--- src/rtl/hazard_pkg.sv ---
// Shared types for the pipeline hazard controller: forwarding selects, controller states
// and the per-operand forwarding priority rule.
package hazard_pkg;

    typedef enum logic [1:0] {
        FWD_NONE = 2'b00,
        FWD_WB   = 2'b01,
        FWD_MEM  = 2'b10
    } fwd_sel_e;

    typedef enum logic [1:0] {
        RUN  = 2'b00,
        WAIT = 2'b01,
        ERR  = 2'b10
    } hz_state_e;

    // MEM holds the younger result, so it wins over WB; x0 is never forwarded.
    function automatic fwd_sel_e fwd_select(
        input logic [4:0] rs,
        input logic       regwrite_m,
        input logic [4:0] rd_m,
        input logic       regwrite_w,
        input logic [4:0] rd_w
    );
        if (regwrite_m && (rd_m != 5'd0) && (rd_m == rs)) return FWD_MEM;
        if (regwrite_w && (rd_w != 5'd0) && (rd_w == rs)) return FWD_WB;
        return FWD_NONE;
    endfunction

endpackage

--- src/rtl/forward_unit.sv ---
// Combinational forwarding-select generation for both EX operand muxes.
module forward_unit
    import hazard_pkg::*;
(
    input  logic [4:0] i_rs1_e,
    input  logic [4:0] i_rs2_e,
    input  logic [4:0] i_rd_m,
    input  logic       i_regwrite_m,
    input  logic [4:0] i_rd_w,
    input  logic       i_regwrite_w,
    output logic [1:0] o_fwd_a_e,
    output logic [1:0] o_fwd_b_e
);

    assign o_fwd_a_e = fwd_select(i_rs1_e, i_regwrite_m, i_rd_m, i_regwrite_w, i_rd_w);
    assign o_fwd_b_e = fwd_select(i_rs2_e, i_regwrite_m, i_rd_m, i_regwrite_w, i_rd_w);

endmodule

--- src/rtl/pipeline_hazard_ctrl.sv ---
// Hazard and sequencing controller for the 5-stage pipeline: stall/flush/freeze priority,
// data-memory wait tracking with a sticky timeout, and a saturating stall-cycle counter.
module pipeline_hazard_ctrl
    import hazard_pkg::*;
#(
    parameter int MEM_TIMEOUT = 15,
    parameter int CNT_W       = 16
) (
    input  logic             clk,
    input  logic             rst,
    input  logic [4:0]       i_rs1_d,
    input  logic [4:0]       i_rs2_d,
    input  logic [4:0]       i_rs1_e,
    input  logic [4:0]       i_rs2_e,
    input  logic [4:0]       i_rd_e,
    input  logic             i_memread_e,
    input  logic [4:0]       i_rd_m,
    input  logic             i_regwrite_m,
    input  logic [4:0]       i_rd_w,
    input  logic             i_regwrite_w,
    input  logic             i_redirect_e,
    input  logic             i_dmem_req_m,
    input  logic             i_dmem_ready,
    output logic             o_stall_f,
    output logic             o_stall_d,
    output logic             o_flush_d,
    output logic             o_flush_e,
    output logic             o_freeze_em,
    output logic [1:0]       o_fwd_a_e,
    output logic [1:0]       o_fwd_b_e,
    output logic             o_mem_timeout_err,
    output logic [CNT_W-1:0] o_stall_cnt
);

    localparam int WCNT_W = $clog2(MEM_TIMEOUT + 1);

    hz_state_e          r_state;
    hz_state_e          w_state_nxt;
    logic [WCNT_W-1:0]  r_wait_cnt;
    logic [WCNT_W-1:0]  w_wait_cnt_nxt;
    logic               r_err;
    logic [CNT_W-1:0]   r_stall_cnt;

    logic               w_load_use;
    logic               w_mem_wait;
    logic               w_frozen;
    logic               w_stall_f;
    logic               w_stall_d;
    logic               w_flush_d;
    logic               w_flush_e;
    logic               w_freeze_em;
    logic [1:0]         w_fwd_a;
    logic [1:0]         w_fwd_b;

    forward_unit u_forward_unit (
        .i_rs1_e      (i_rs1_e),
        .i_rs2_e      (i_rs2_e),
        .i_rd_m       (i_rd_m),
        .i_regwrite_m (i_regwrite_m),
        .i_rd_w       (i_rd_w),
        .i_regwrite_w (i_regwrite_w),
        .o_fwd_a_e    (w_fwd_a),
        .o_fwd_b_e    (w_fwd_b)
    );

    assign w_load_use = i_memread_e && (i_rd_e != 5'd0) &&
                        ((i_rd_e == i_rs1_d) || (i_rd_e == i_rs2_d));
    assign w_mem_wait = i_dmem_req_m && !i_dmem_ready;
    assign w_frozen   = w_mem_wait || (r_state == ERR);

    // Control priority: freeze beats redirect beats load-use bubble.
    always_comb begin
        // NOTE: every always_comb output gets a default first so no path can infer a latch.
        w_stall_f   = 1'b0;
        w_stall_d   = 1'b0;
        w_flush_d   = 1'b0;
        w_flush_e   = 1'b0;
        w_freeze_em = 1'b0;
        if (w_frozen) begin
            w_stall_f   = 1'b1;
            w_stall_d   = 1'b1;
            w_freeze_em = 1'b1;
        end else if (i_redirect_e) begin
            w_flush_d = 1'b1;
            w_flush_e = 1'b1;
        end else if (w_load_use) begin
            w_stall_f = 1'b1;
            w_stall_d = 1'b1;
            w_flush_e = 1'b1;
        end
    end

    always_comb begin
        w_state_nxt    = r_state;
        w_wait_cnt_nxt = r_wait_cnt;
        unique case (r_state)
            RUN: begin
                if (w_mem_wait) begin
                    w_state_nxt    = WAIT;
                    w_wait_cnt_nxt = WCNT_W'(1);
                end
            end
            WAIT: begin
                if (!w_mem_wait) begin
                    w_state_nxt    = RUN;
                    w_wait_cnt_nxt = '0;
                end else if (r_wait_cnt == WCNT_W'(MEM_TIMEOUT)) begin
                    w_state_nxt = ERR;
                end else begin
                    w_wait_cnt_nxt = r_wait_cnt + WCNT_W'(1);
                end
            end
            ERR: w_state_nxt = ERR;
            default: begin
                w_state_nxt    = RUN;
                w_wait_cnt_nxt = '0;
            end
        endcase
    end

    // NOTE: sequential state uses non-blocking assignments so all registers update together.
    always_ff @(posedge clk or posedge rst) begin
        if (rst) begin
            r_state     <= RUN;
            r_wait_cnt  <= '0;
            r_err       <= 1'b0;
            r_stall_cnt <= '0;
        end else begin
            r_state    <= w_state_nxt;
            r_wait_cnt <= w_wait_cnt_nxt;
            if (w_state_nxt == ERR) r_err <= 1'b1;
            if (w_stall_d && (r_stall_cnt != '1)) r_stall_cnt <= r_stall_cnt + CNT_W'(1);
        end
    end

    // Combinational outputs are held quiet for the whole time reset is asserted.
    assign o_stall_f         = w_stall_f   && !rst;
    assign o_stall_d         = w_stall_d   && !rst;
    assign o_flush_d         = w_flush_d   && !rst;
    assign o_flush_e         = w_flush_e   && !rst;
    assign o_freeze_em       = w_freeze_em && !rst;
    assign o_fwd_a_e         = rst ? 2'b00 : w_fwd_a;
    assign o_fwd_b_e         = rst ? 2'b00 : w_fwd_b;
    assign o_mem_timeout_err = r_err;
    assign o_stall_cnt       = r_stall_cnt;

endmodule

--- config.mk ---
export PLATFORM = ihp-sg13g2
export DESIGN_NAME = pipeline_hazard_ctrl
export DESIGN_NICKNAME = d
export VERILOG_FILES = /design/src/rtl/hazard_pkg.sv /design/src/rtl/forward_unit.sv /design/src/rtl/pipeline_hazard_ctrl.sv
export SDC_FILE = /design/constraint.sdc
export NUM_CORES = 1
export LEC_CHECK = 0
export BUFFER_PORTS_ARGS = -buffer_cell sg13g2_buf_2
export CAP_MARGIN = 10
export CORE_MARGIN = 25
export CORE_UTILIZATION = 54
export DETAILED_ROUTE_END_ITERATION = 7
export PLACE_DENSITY = 0.89
export SETUP_SLACK_MARGIN = 0.15
export SYNTH_ARGS = -nofsm -noshare
export SYNTH_HDL_FRONTEND = slang
export SYNTH_HIERARCHICAL = 1
export SYNTH_SLANG_ARGS = --single-unit
--- constraint.sdc ---
create_clock -name clk -period 2.98 [get_ports clk]
set_clock_uncertainty 0.15 [all_clocks]
set_input_delay 0.596 -clock clk [delete_from_list [all_inputs] [get_ports clk]]
set_output_delay 0.596 -clock clk [all_outputs]
set_load 0.005 [all_outputs]
After elaboration in Yosys (flattened, before gate mapping). Index checks and enable logic that the tools add are counted.

Register bits: 23. Latch bits: 0. Logic and storage cells: 75. Memory bits (writable): 0. Output and inout bits: 26. Bits of input ports: 43. Memory bits (read-only): 0. Memories kept: 0.

Shift operators: 0. Multiply operators: 0. Bitwise operators: 1. Reductions and logical operators: 23. Equality and inequality tests: 13. Div/mod/pow operators: 0. Add/sub/neg operators: 2. Magnitude comparators: 0. Mux-type cells: 32.

Operators by type and width (number): == test 5 bit (6); 2-to-1 mux 2 bit (13); adder 16 x 1 -> 16 bit, second input constant (1); inequality test 16 bit, second input constant (1); nonzero test 5 bit (3); logical AND 1 bit (14); 2-to-1 mux 1 bit (14); 2-to-1 mux 4 bit (3); case mux 4 bit (3 select lines) (1); case mux 2 bit (3 select lines) (1); adder 4 x 1 -> 4 bit, second input constant (1); == test 2 bit, second input constant (2); == test 4 bit, second input constant (1); inequality test 3 bit, second input constant (1); AND reduction 3 bit (1); == test 2 x 1 -> 1 bit, second input constant (1); zero test 1 bit (2); zero test 2 bit (1); logical OR 1 bit (2); inequality test 2 bit, second input constant (1); inverter 1 bit (1).

Longest topological paths before layout. Gate-level depths: netlist of run 1.

Depth in word-level cells: 8. Gate-level depth with buffers: 8.

Hierarchy. Netlist of run 1, hierarchy kept.

By module, submodules not included: pipeline_hazard_ctrl (area each 2267.9 um^2, instances 1, cells each 131); forward_unit (area each 431.8 um^2, instances 1, cells each 34).

Worst setup path after synthesis of run 1. Ideal clock, no wire load.

Kind: input -> output. From: in i_rd_e[0]. To: out o_stall_f. Arrival: 1410 ps. Buffers on the path: 3. Setup slack: 824 ps. Required time: 2234 ps. Stages on the path: 8. Cells stage by stage: or4_1 o21ai_1 nand2b_1 o21ai_1 buf_2 buf_2 and2_1 buf_1.

Cells in the longest elaborated chain, start to end: 7. Elaborated cells between the ends (all ways): 10. Classes of those cells: 2 x eq/ne; 3 x mux; 5 x reduce/logical.

Ends and longest elaborated chain: from (decl) (RTL line pipeline_hazard_ctrl.sv:15) `input logic [4:0] i_rd_e,`; == test 5 bit / nonzero test 5 bit (equally long branches) (RTL line pipeline_hazard_ctrl.sv:67, pipeline_hazard_ctrl.sv:66); logical OR 1 bit / logical AND 1 bit (equally long branches) (RTL line pipeline_hazard_ctrl.sv:67, pipeline_hazard_ctrl.sv:66); logical AND 1 bit * (RTL line pipeline_hazard_ctrl.sv:66) `assign w_load_use = i_memread_e && (i_rd_e != 5'd0) &&`; 2-to-1 mux 1 bit * (3 in a row); logical AND 1 bit *; to (decl) (RTL line pipeline_hazard_ctrl.sv:24) `output logic o_stall_f,`.

Every way passes the cells marked *; elsewhere a longest branch is shown, timed or not.

Final worst setup path of run 1.
From: in i_rd_m[2]. To: out o_fwd_b_e[0].

Cells in the longest elaborated chain, start to end: 6. Elaborated cells between the ends (all ways): 7. Classes of those cells: 1 x eq/ne; 3 x mux; 3 x reduce/logical.

Ends and longest elaborated chain: from (decl) (RTL line pipeline_hazard_ctrl.sv:17) `input logic [4:0] i_rd_m,`; nonzero test 5 bit (RTL line hazard_pkg.sv:25) `if (regwrite_m && (rd_m != 5'd0) && (rd_m == rs)) return FWD_MEM;`; logical AND 1 bit (RTL line hazard_pkg.sv:25); logical AND 1 bit * (RTL line hazard_pkg.sv:25); 2-to-1 mux 1 bit * (RTL line hazard_pkg.sv:25); 2-to-1 mux 2 bit * (RTL line hazard_pkg.sv:26) `if (regwrite_w && (rd_w != 5'd0) && (rd_w == rs)) return FWD_WB;`; net w_fwd_b[0] (RTL line pipeline_hazard_ctrl.sv:53) `logic [1:0] w_fwd_b;`; 2-to-1 mux 2 bit * (RTL line pipeline_hazard_ctrl.sv:143) `assign o_fwd_b_e = rst ? 2'b00 : w_fwd_b;`; to (decl) (RTL line pipeline_hazard_ctrl.sv:30) `output logic [1:0] o_fwd_b_e,`.

The timed path passes the listed nets; every way through them passes the cells marked *.

==> results.md, run 1 <==
* Status: finished clean
* Post-Syn Instances at 165
* First-pass GRT wire length at 9550 um
* CTS tree: done
* Cell type with the largest total area after synthesis: dfrbpq_1
* Post-CTS Repair Setup Buffers at 0
* Initial cell density of the core at 0.566
* Gr ovfl total at 0
* Critical Path RT at 2230 ps
* Share of layout cells above drive strength 1 at 0.307
* Power per standard cell area at 175 nW/um2
* Combinational power share at 0.105
* # DRC at 0
* Mapped cell area at 2700 um2
* Fin cells at 241
* Power Total at 593 uW
* Internal at 503 uW
* Vias in the first global route at 1,417
* Worst reg2reg setup slack at 1270 ps
* Post-synthesis cell type count at 25
* Worst Hold Launch: o_stall_cnt[8]
* Part of the cycle the worst path needs at 0.746
* Util after Layout at 0.711
* Die area at 14,600 um2
* Placer congestion estimate at 0.567
* Sw Share at 0.152
* Syn Area/Cell at 16.4 um2
* Min Hold Slack at 144 ps
* Via count at 1,329
* Synth Flop Type: dfrbpq_1
* Max-fanout violation count at 0
* Reg-to-Reg Start: o_stall_cnt[0]
* Clock transition at the registers of the reported paths at 40 ps
* Leak Pwr at 0.107 uW
* Final Hold Fails at 0
* Clock Power Share at 0.209
* Fin crit period at 2220 ps
* Routed Antenna Nets at 0
* Largest net degree at the start of global routing at 9
* Critical path peak fanout at 3
* # resized after CTS at 0
* Crit path DAT at 1480 ps
* Finish-stage setup viols at 0
* Detailed Route WL at 6170 um
* Flop pwr share at 0.687
* CTS max path bufs at 2
* Vias per Instance at 5.51
* Final Slew Violations at 0
* Worst reg2reg path depth at 7
* Root Buffer: buf_4
* Hold Path Stages at 1
* Ant. Diodes at 0
* Ys Warns at 4
* DRT iter0 DRCs at 77
* Commonest cells in the netlist: xnor2_1 (30), dfrbpq_1 (23), xor2_1 (14)
* #FFs+latches synth at 23
* IO Port Bufs at 68
* Skew-Pair Late Insertion Delay at 190 ps
* Worst setup EP type: primary output
* WL per Instance at 25.6 um
* Critical path class: in2out
* RSZ-0062 raised after global routing: false
* GRT Total Usage at 0.0613
* Fin nets at 285
* Switching power at 90.0 uW
* CP startpoint: i_rd_m[2]
* Core Rows at 18
* Width of the die at 121 um
* Well Taps at 0
* Clock buffer count from CTS at 5
* Layout area overhead at 25.6%
* Area of the core at 4770 um2
* # hold bufs at CTS at 0
* CP Launch Type: input pin
* Crit Reg-Reg Endpoint: o_stall_cnt[4]
* Final setup TNS at 0 ps
* Clock sink count at 23
* Post-DP HPWL at 5310 um
* Hold Crit Class: reg2reg
* Drt pass-1 iters at 4
* Worst slew margin at 0.901
* Top cell type's share of synthesized area at 0.417
* Io pins at 69
* Hold Path End: o_stall_cnt[8]
* Initial antenna violation count at 0
* Die height at 121 um
* Dpl cells at 235
* Critical-path cell list: buf_2 > or4_1 > o21ai_1 > nor4_1 > nor4_1 > nor2b_1 > buf_2
* Most frequent cell after synthesis: xnor2_1
* Mapped Nets at 208
* Crit-path slowest cell: or4_1
* Sequential area share after synthesis at 0.417
* Top post-synthesis cells by area: dfrbpq_1 (42%), xnor2_1 (16%), xor2_1 (7.5%)
* Least-Margin Pin Slew at 247 ps
* Peak supply drop at 1.39 mV
* FMAX at 450 MHz
* Max-Cap Viols at 0
* # H-tree levels at 2
* Max stage delay on crit path at 200 ps
cell usage in the layout (no fill, tap or decap), types with 6 or more instances in the layout:
| cell type | n |
|---|---|
| buf_2 | 68 |
| xnor2_1 | 30 |
| dfrbpq_1 | 23 |
| xor2_1 | 14 |
| o21ai_1 | 11 |
| nand4_1 | 11 |
| nand3_1 | 10 |
| nand2_1 | 9 |
| and2_1 | 8 |
| inv_1 | 8 |
| buf_1 | 7 |
| and3_1 | 6 |
worst max-delay path, delay by kind of cell:
kind | cells | cell delay (ps)
buffers and inverters | 2 | 170
and+or+nand+nor | 4 | 580
AOI/OAI and AO/OA | 1 | 120
per-stage QoR:
| stage | setup WS, ps | instance area [um2] |
|---|---|---|
| after floorplan | 824 | 2700 |
| after global placement | 789 | 3310 |
| after detailed placement | 768 | 3310 |
| after CTS | 768 | 3390 |
| after global routing | 685 | 3390 |
| final | 758 | 3390 |
worst max path at each step:
stage	end	slack [ps]	cells after the start
2_1_floorplan	o_stall_f	820	8
3_3_place_gp	o_stall_f	790	7
3_5_place_dp	o_fwd_b_e[0]	770	7
4_1_cts	o_fwd_b_e[0]	770	7
5_1_grt	o_fwd_a_e[0]	680	7
6_report	o_fwd_b_e[0]	760	7
registers in the layout, summed over array words and instances (netlist names):
register,count
o_stall_cnt,16
o_mem_timeout_err,1
r_state,2
r_wait_cnt,4
layer usage:
metal	track usage	vias to the layer above	wire length, um
Metal2	0.161	575	3420
Metal4	0.000986	0	67
Metal5	0	-	0
Metal3	0.0919	20	2690
Metal1	-	734	-
kinds of logic (layout without fill, tap and decap cells):
| group | after synthesis | in the layout | synth area share |
|---|---|---|---|
| compound gates | 14 | 14 | 0.0484 |
| flops | 23 | 23 | 0.417 |
| simple gates | 71 | 71 | 0.257 |
| mux | 1 | 1 | 0.00672 |
| xor+xnor | 44 | 44 | 0.237 |
| buf+inv | 12 | 88 | 0.0343 |
power by group through the flow:
stage | combinational (uW) | clock (uW) | sequential, uW
6_report | 62.1 | 124 | 407
5_1_grt | 68.0 | 143 | 406
4_1_cts | 61.6 | 127 | 407
3_5_place_dp | 61.5 | 0 | 412
3_3_place_gp | 60.3 | 0 | 412
2_1_floorplan | 28.1 | 0 | 412
final cells by class:
type / instances / area [um2]
Multi-Input combinational cell: 130 / 1480
Fill cell: 228 / 1380
Sequential cell: 23 / 1130
Timing Repair Buffer: 75 / 668
Clock buffer: 5 / 72.6
Inverter: 7 / 38.1
Clock inverter: 1 / 5.44
Note: power is estimated with default switching activity, not from simulation.
==> run 2, diff against run 1 <==
--- a/config.mk
+++ b/config.mk
@@ -8,9 +8,9 @@
 export BUFFER_PORTS_ARGS = -buffer_cell sg13g2_buf_2
 export CAP_MARGIN = 10
 export CORE_MARGIN = 25
-export CORE_UTILIZATION = 54
+export CORE_UTILIZATION = 50
 export DETAILED_ROUTE_END_ITERATION = 7
-export PLACE_DENSITY = 0.89
+export PLACE_DENSITY = 0.83
 export SETUP_SLACK_MARGIN = 0.15
 export SYNTH_ARGS = -nofsm -noshare
 export SYNTH_HDL_FRONTEND = slang
==> constraint.sdc (replaced) <==
create_clock -name clk -period 2.15 [get_ports clk]
set_clock_uncertainty 0.15 [all_clocks]
set_input_delay 0.43 -clock clk [delete_from_list [all_inputs] [get_ports clk]]
set_output_delay 0.43 -clock clk [all_outputs]
set_load 0.005 [all_outputs]
==> results.md, run 2 (synthesis gave the netlist of run 1 again) <==
* Via count at 1,331 (+0.15%)
* Skew-Pair Late Insertion Delay at 190 ps (about the same)
* Final setup TNS at 0 ps (unchanged)
* Critical-path cell list: buf_2 > or4_1 > o21ai_1 > nor4_1 > nor4_1 > nor2b_1 > buf_2
* Detailed Route WL at 6090 um (-1.4%)
* Root Buffer: buf_4
* Part of the cycle the worst path needs at 0.871
* Ant. Diodes at 0 (unchanged)
* Core Rows at 19 (+1)
* # H-tree levels at 2 (unchanged)
* # DRC at 0 (unchanged)
* Flip-flop count of the largest register after layout at 16 (unchanged)
* Final Hold Fails at 0 (unchanged)
* CP startpoint: i_rd_m[2]
* CTS max path bufs at 2 (unchanged)
* GRT Total Usage at 0.0546 (-0.00671)
* Multi-input gate area at 1480 um2 (unchanged)
* Least-Margin Pin Slew at 243 ps (-4.14 ps)
* Largest net degree at the start of global routing at 9 (unchanged)
* Most common cell after layout, fill and taps aside: buf_2
* Worst slew margin at 0.903 (+0.00165)
* CTS tree: done
* Crit path buf inv count at 2 (unchanged)
* Cell family with most CP delay: simple AND/OR/NAND/NOR gates
* Initial antenna violation count at 0 (unchanged)
* Placement-stage cell area at 3310 um2 (-0.22%)
* First-pass GRT wire length at 9170 um (-4.0%)
* Final Slew Violations at 0 (unchanged)
* Peak supply drop at 2.03 mV (+46%)
* Post-CTS Repair Setup Buffers at 0 (unchanged)
* Finish-stage setup viols at 0 (unchanged)
* IO Port Bufs at 68 (unchanged)
* Status: finished clean
* Hold Crit Class: reg2reg
* Worst Hold Launch: o_stall_cnt[12]
* Critical Path RT at 1570 ps (-660 ps)
* Crit path DAT at 1290 ps (-190 ps)
* Metal2 wire length at 3260 um (-4.5%)
* WL Metal3 at 2770 um (+2.9%)
* Share of layout cells above drive strength 1 at 0.308 (+0.00128)
* Max-Cap Viols at 0 (unchanged)
* CP Launch Type: input pin
* WL per Instance at 25.4 um (-0.97%)
* Final Cell Area at 3380 um2 (-0.21%)
* FMAX at 534 MHz
* Well Taps at 0 (unchanged)
* Clock transition at the registers of the reported paths at 40 ps (about the same)
* Critical path peak fanout at 3 (unchanged)
* Width of the die at 123 um (+2.3%)
* Gr ovfl total at 0 (unchanged)
* # resized after CTS at 0 (unchanged)
* Die height at 123 um (+2.3%)
* Io pins at 69 (unchanged)
* # hold bufs at CTS at 0 (unchanged)
* Vias per Instance at 5.55 (+0.57%)
* RSZ-0062 raised after global routing: false
* Die area at 15,200 um2 (+4.6%)
* Area of the core at 5240 um2 (+9.9%)
* Post-DP HPWL at 5230 um (-1.4%)
* Power per standard cell area at 244 nW/um2 (+40%)
* Leak Pwr at 0.135 uW (+26%)
* Clock sink count at 23 (unchanged)
* Layout area overhead at 25.3%
* Power Total at 826 uW (+39%)
* Worst setup EP type: primary output
* Fin nets at 284 (-0.35%)
* DRT iter0 DRCs at 37 (-52%)
* Critical path class: in2out
* Clock buffer count from CTS at 5 (unchanged)
* Commonest cells after routing, fill and taps aside: buf_2 (68), xnor2_1 (30), dfrbpq_1 (23)
* Placer congestion estimate at 0.575 (+1.3%)
* Crit-path slowest cell: or4_1
* Vias in the first global route at 1,419 (+0.14%)
* Fin crit period at 1870 ps
* DR WL Metal4 at 59 um (-12%)
* Reg-to-Reg Start: o_stall_cnt[1]
* Register area at 1130 um2 (unchanged)
* Initial cell density of the core at 0.515 (-0.0510)
* Routed Antenna Nets at 0 (unchanged)
* Drt pass-1 iters at 4 (unchanged)
* Max-fanout violation count at 0 (unchanged)
* Final-layout fill cell count at 272 (+19%)
* Max stage delay on crit path at 200 ps (about the same)
-- run 2: cell count changes in the layout (fill, tap and decap cells not counted) --
cell   before  now
buf_1       7    6
-- run 2: per-layer routing --
metal,vias to the layer above,global-route usage,share of wire
Metal5,-,0,0
Metal2,582,0.129,0.54
Metal4,0,0,0.0097
Metal3,14,0.0932,0.45
Metal1,735,-,-
-- run 2: worst paths after layout --
| check | endpoint | slack (ps) | cells past startpoint |
|---|---|---|---|
| max | o_fwd_a_e[0] | 280 | 7 |
| min | o_stall_cnt[12] | 140 | 1 |
| max reg2reg | o_stall_cnt[8] | 450 | 7 |
| min reg2reg | o_stall_cnt[12] | 140 | 1 |
| max in group asynchronous | r_wait_cnt[2] | 910 | 4 |
| min in group asynchronous | o_mem_timeout_err | 390 | 2 |
-- run 2: power by group --
group          internal [uW]  total, uW  switching (uW)
clock network           87.0        176            88.7
registers                564        564               0
logic                   45.6       85.9            40.3
-- run 2: through the flow --
| stage | setup WS [ps] | instances | hold slack (ps) | util |
|---|---|---|---|---|
| after floorplan | 326 | 165 | 127 | - |
| after global placement | 309 | 234 | 129 | 0.631 |
| after detailed placement | 276 | 234 | 135 | 0.631 |
| after CTS | 271 | 240 | 147 | 0.646 |
| after global routing | 199 | 240 | 163 | 0.646 |
| final | 278 | 240 | 142 | 0.646 |
-- run 2: layout make-up --
cell class | count | share of cell area
sequential | 23 | 0.333
inverter | 7 | 0.0113
timing repair buffer | 74 | 0.195
multi-input combinational | 130 | 0.438
clock buffer | 5 | 0.0214
clock inverter | 1 | 0.00161
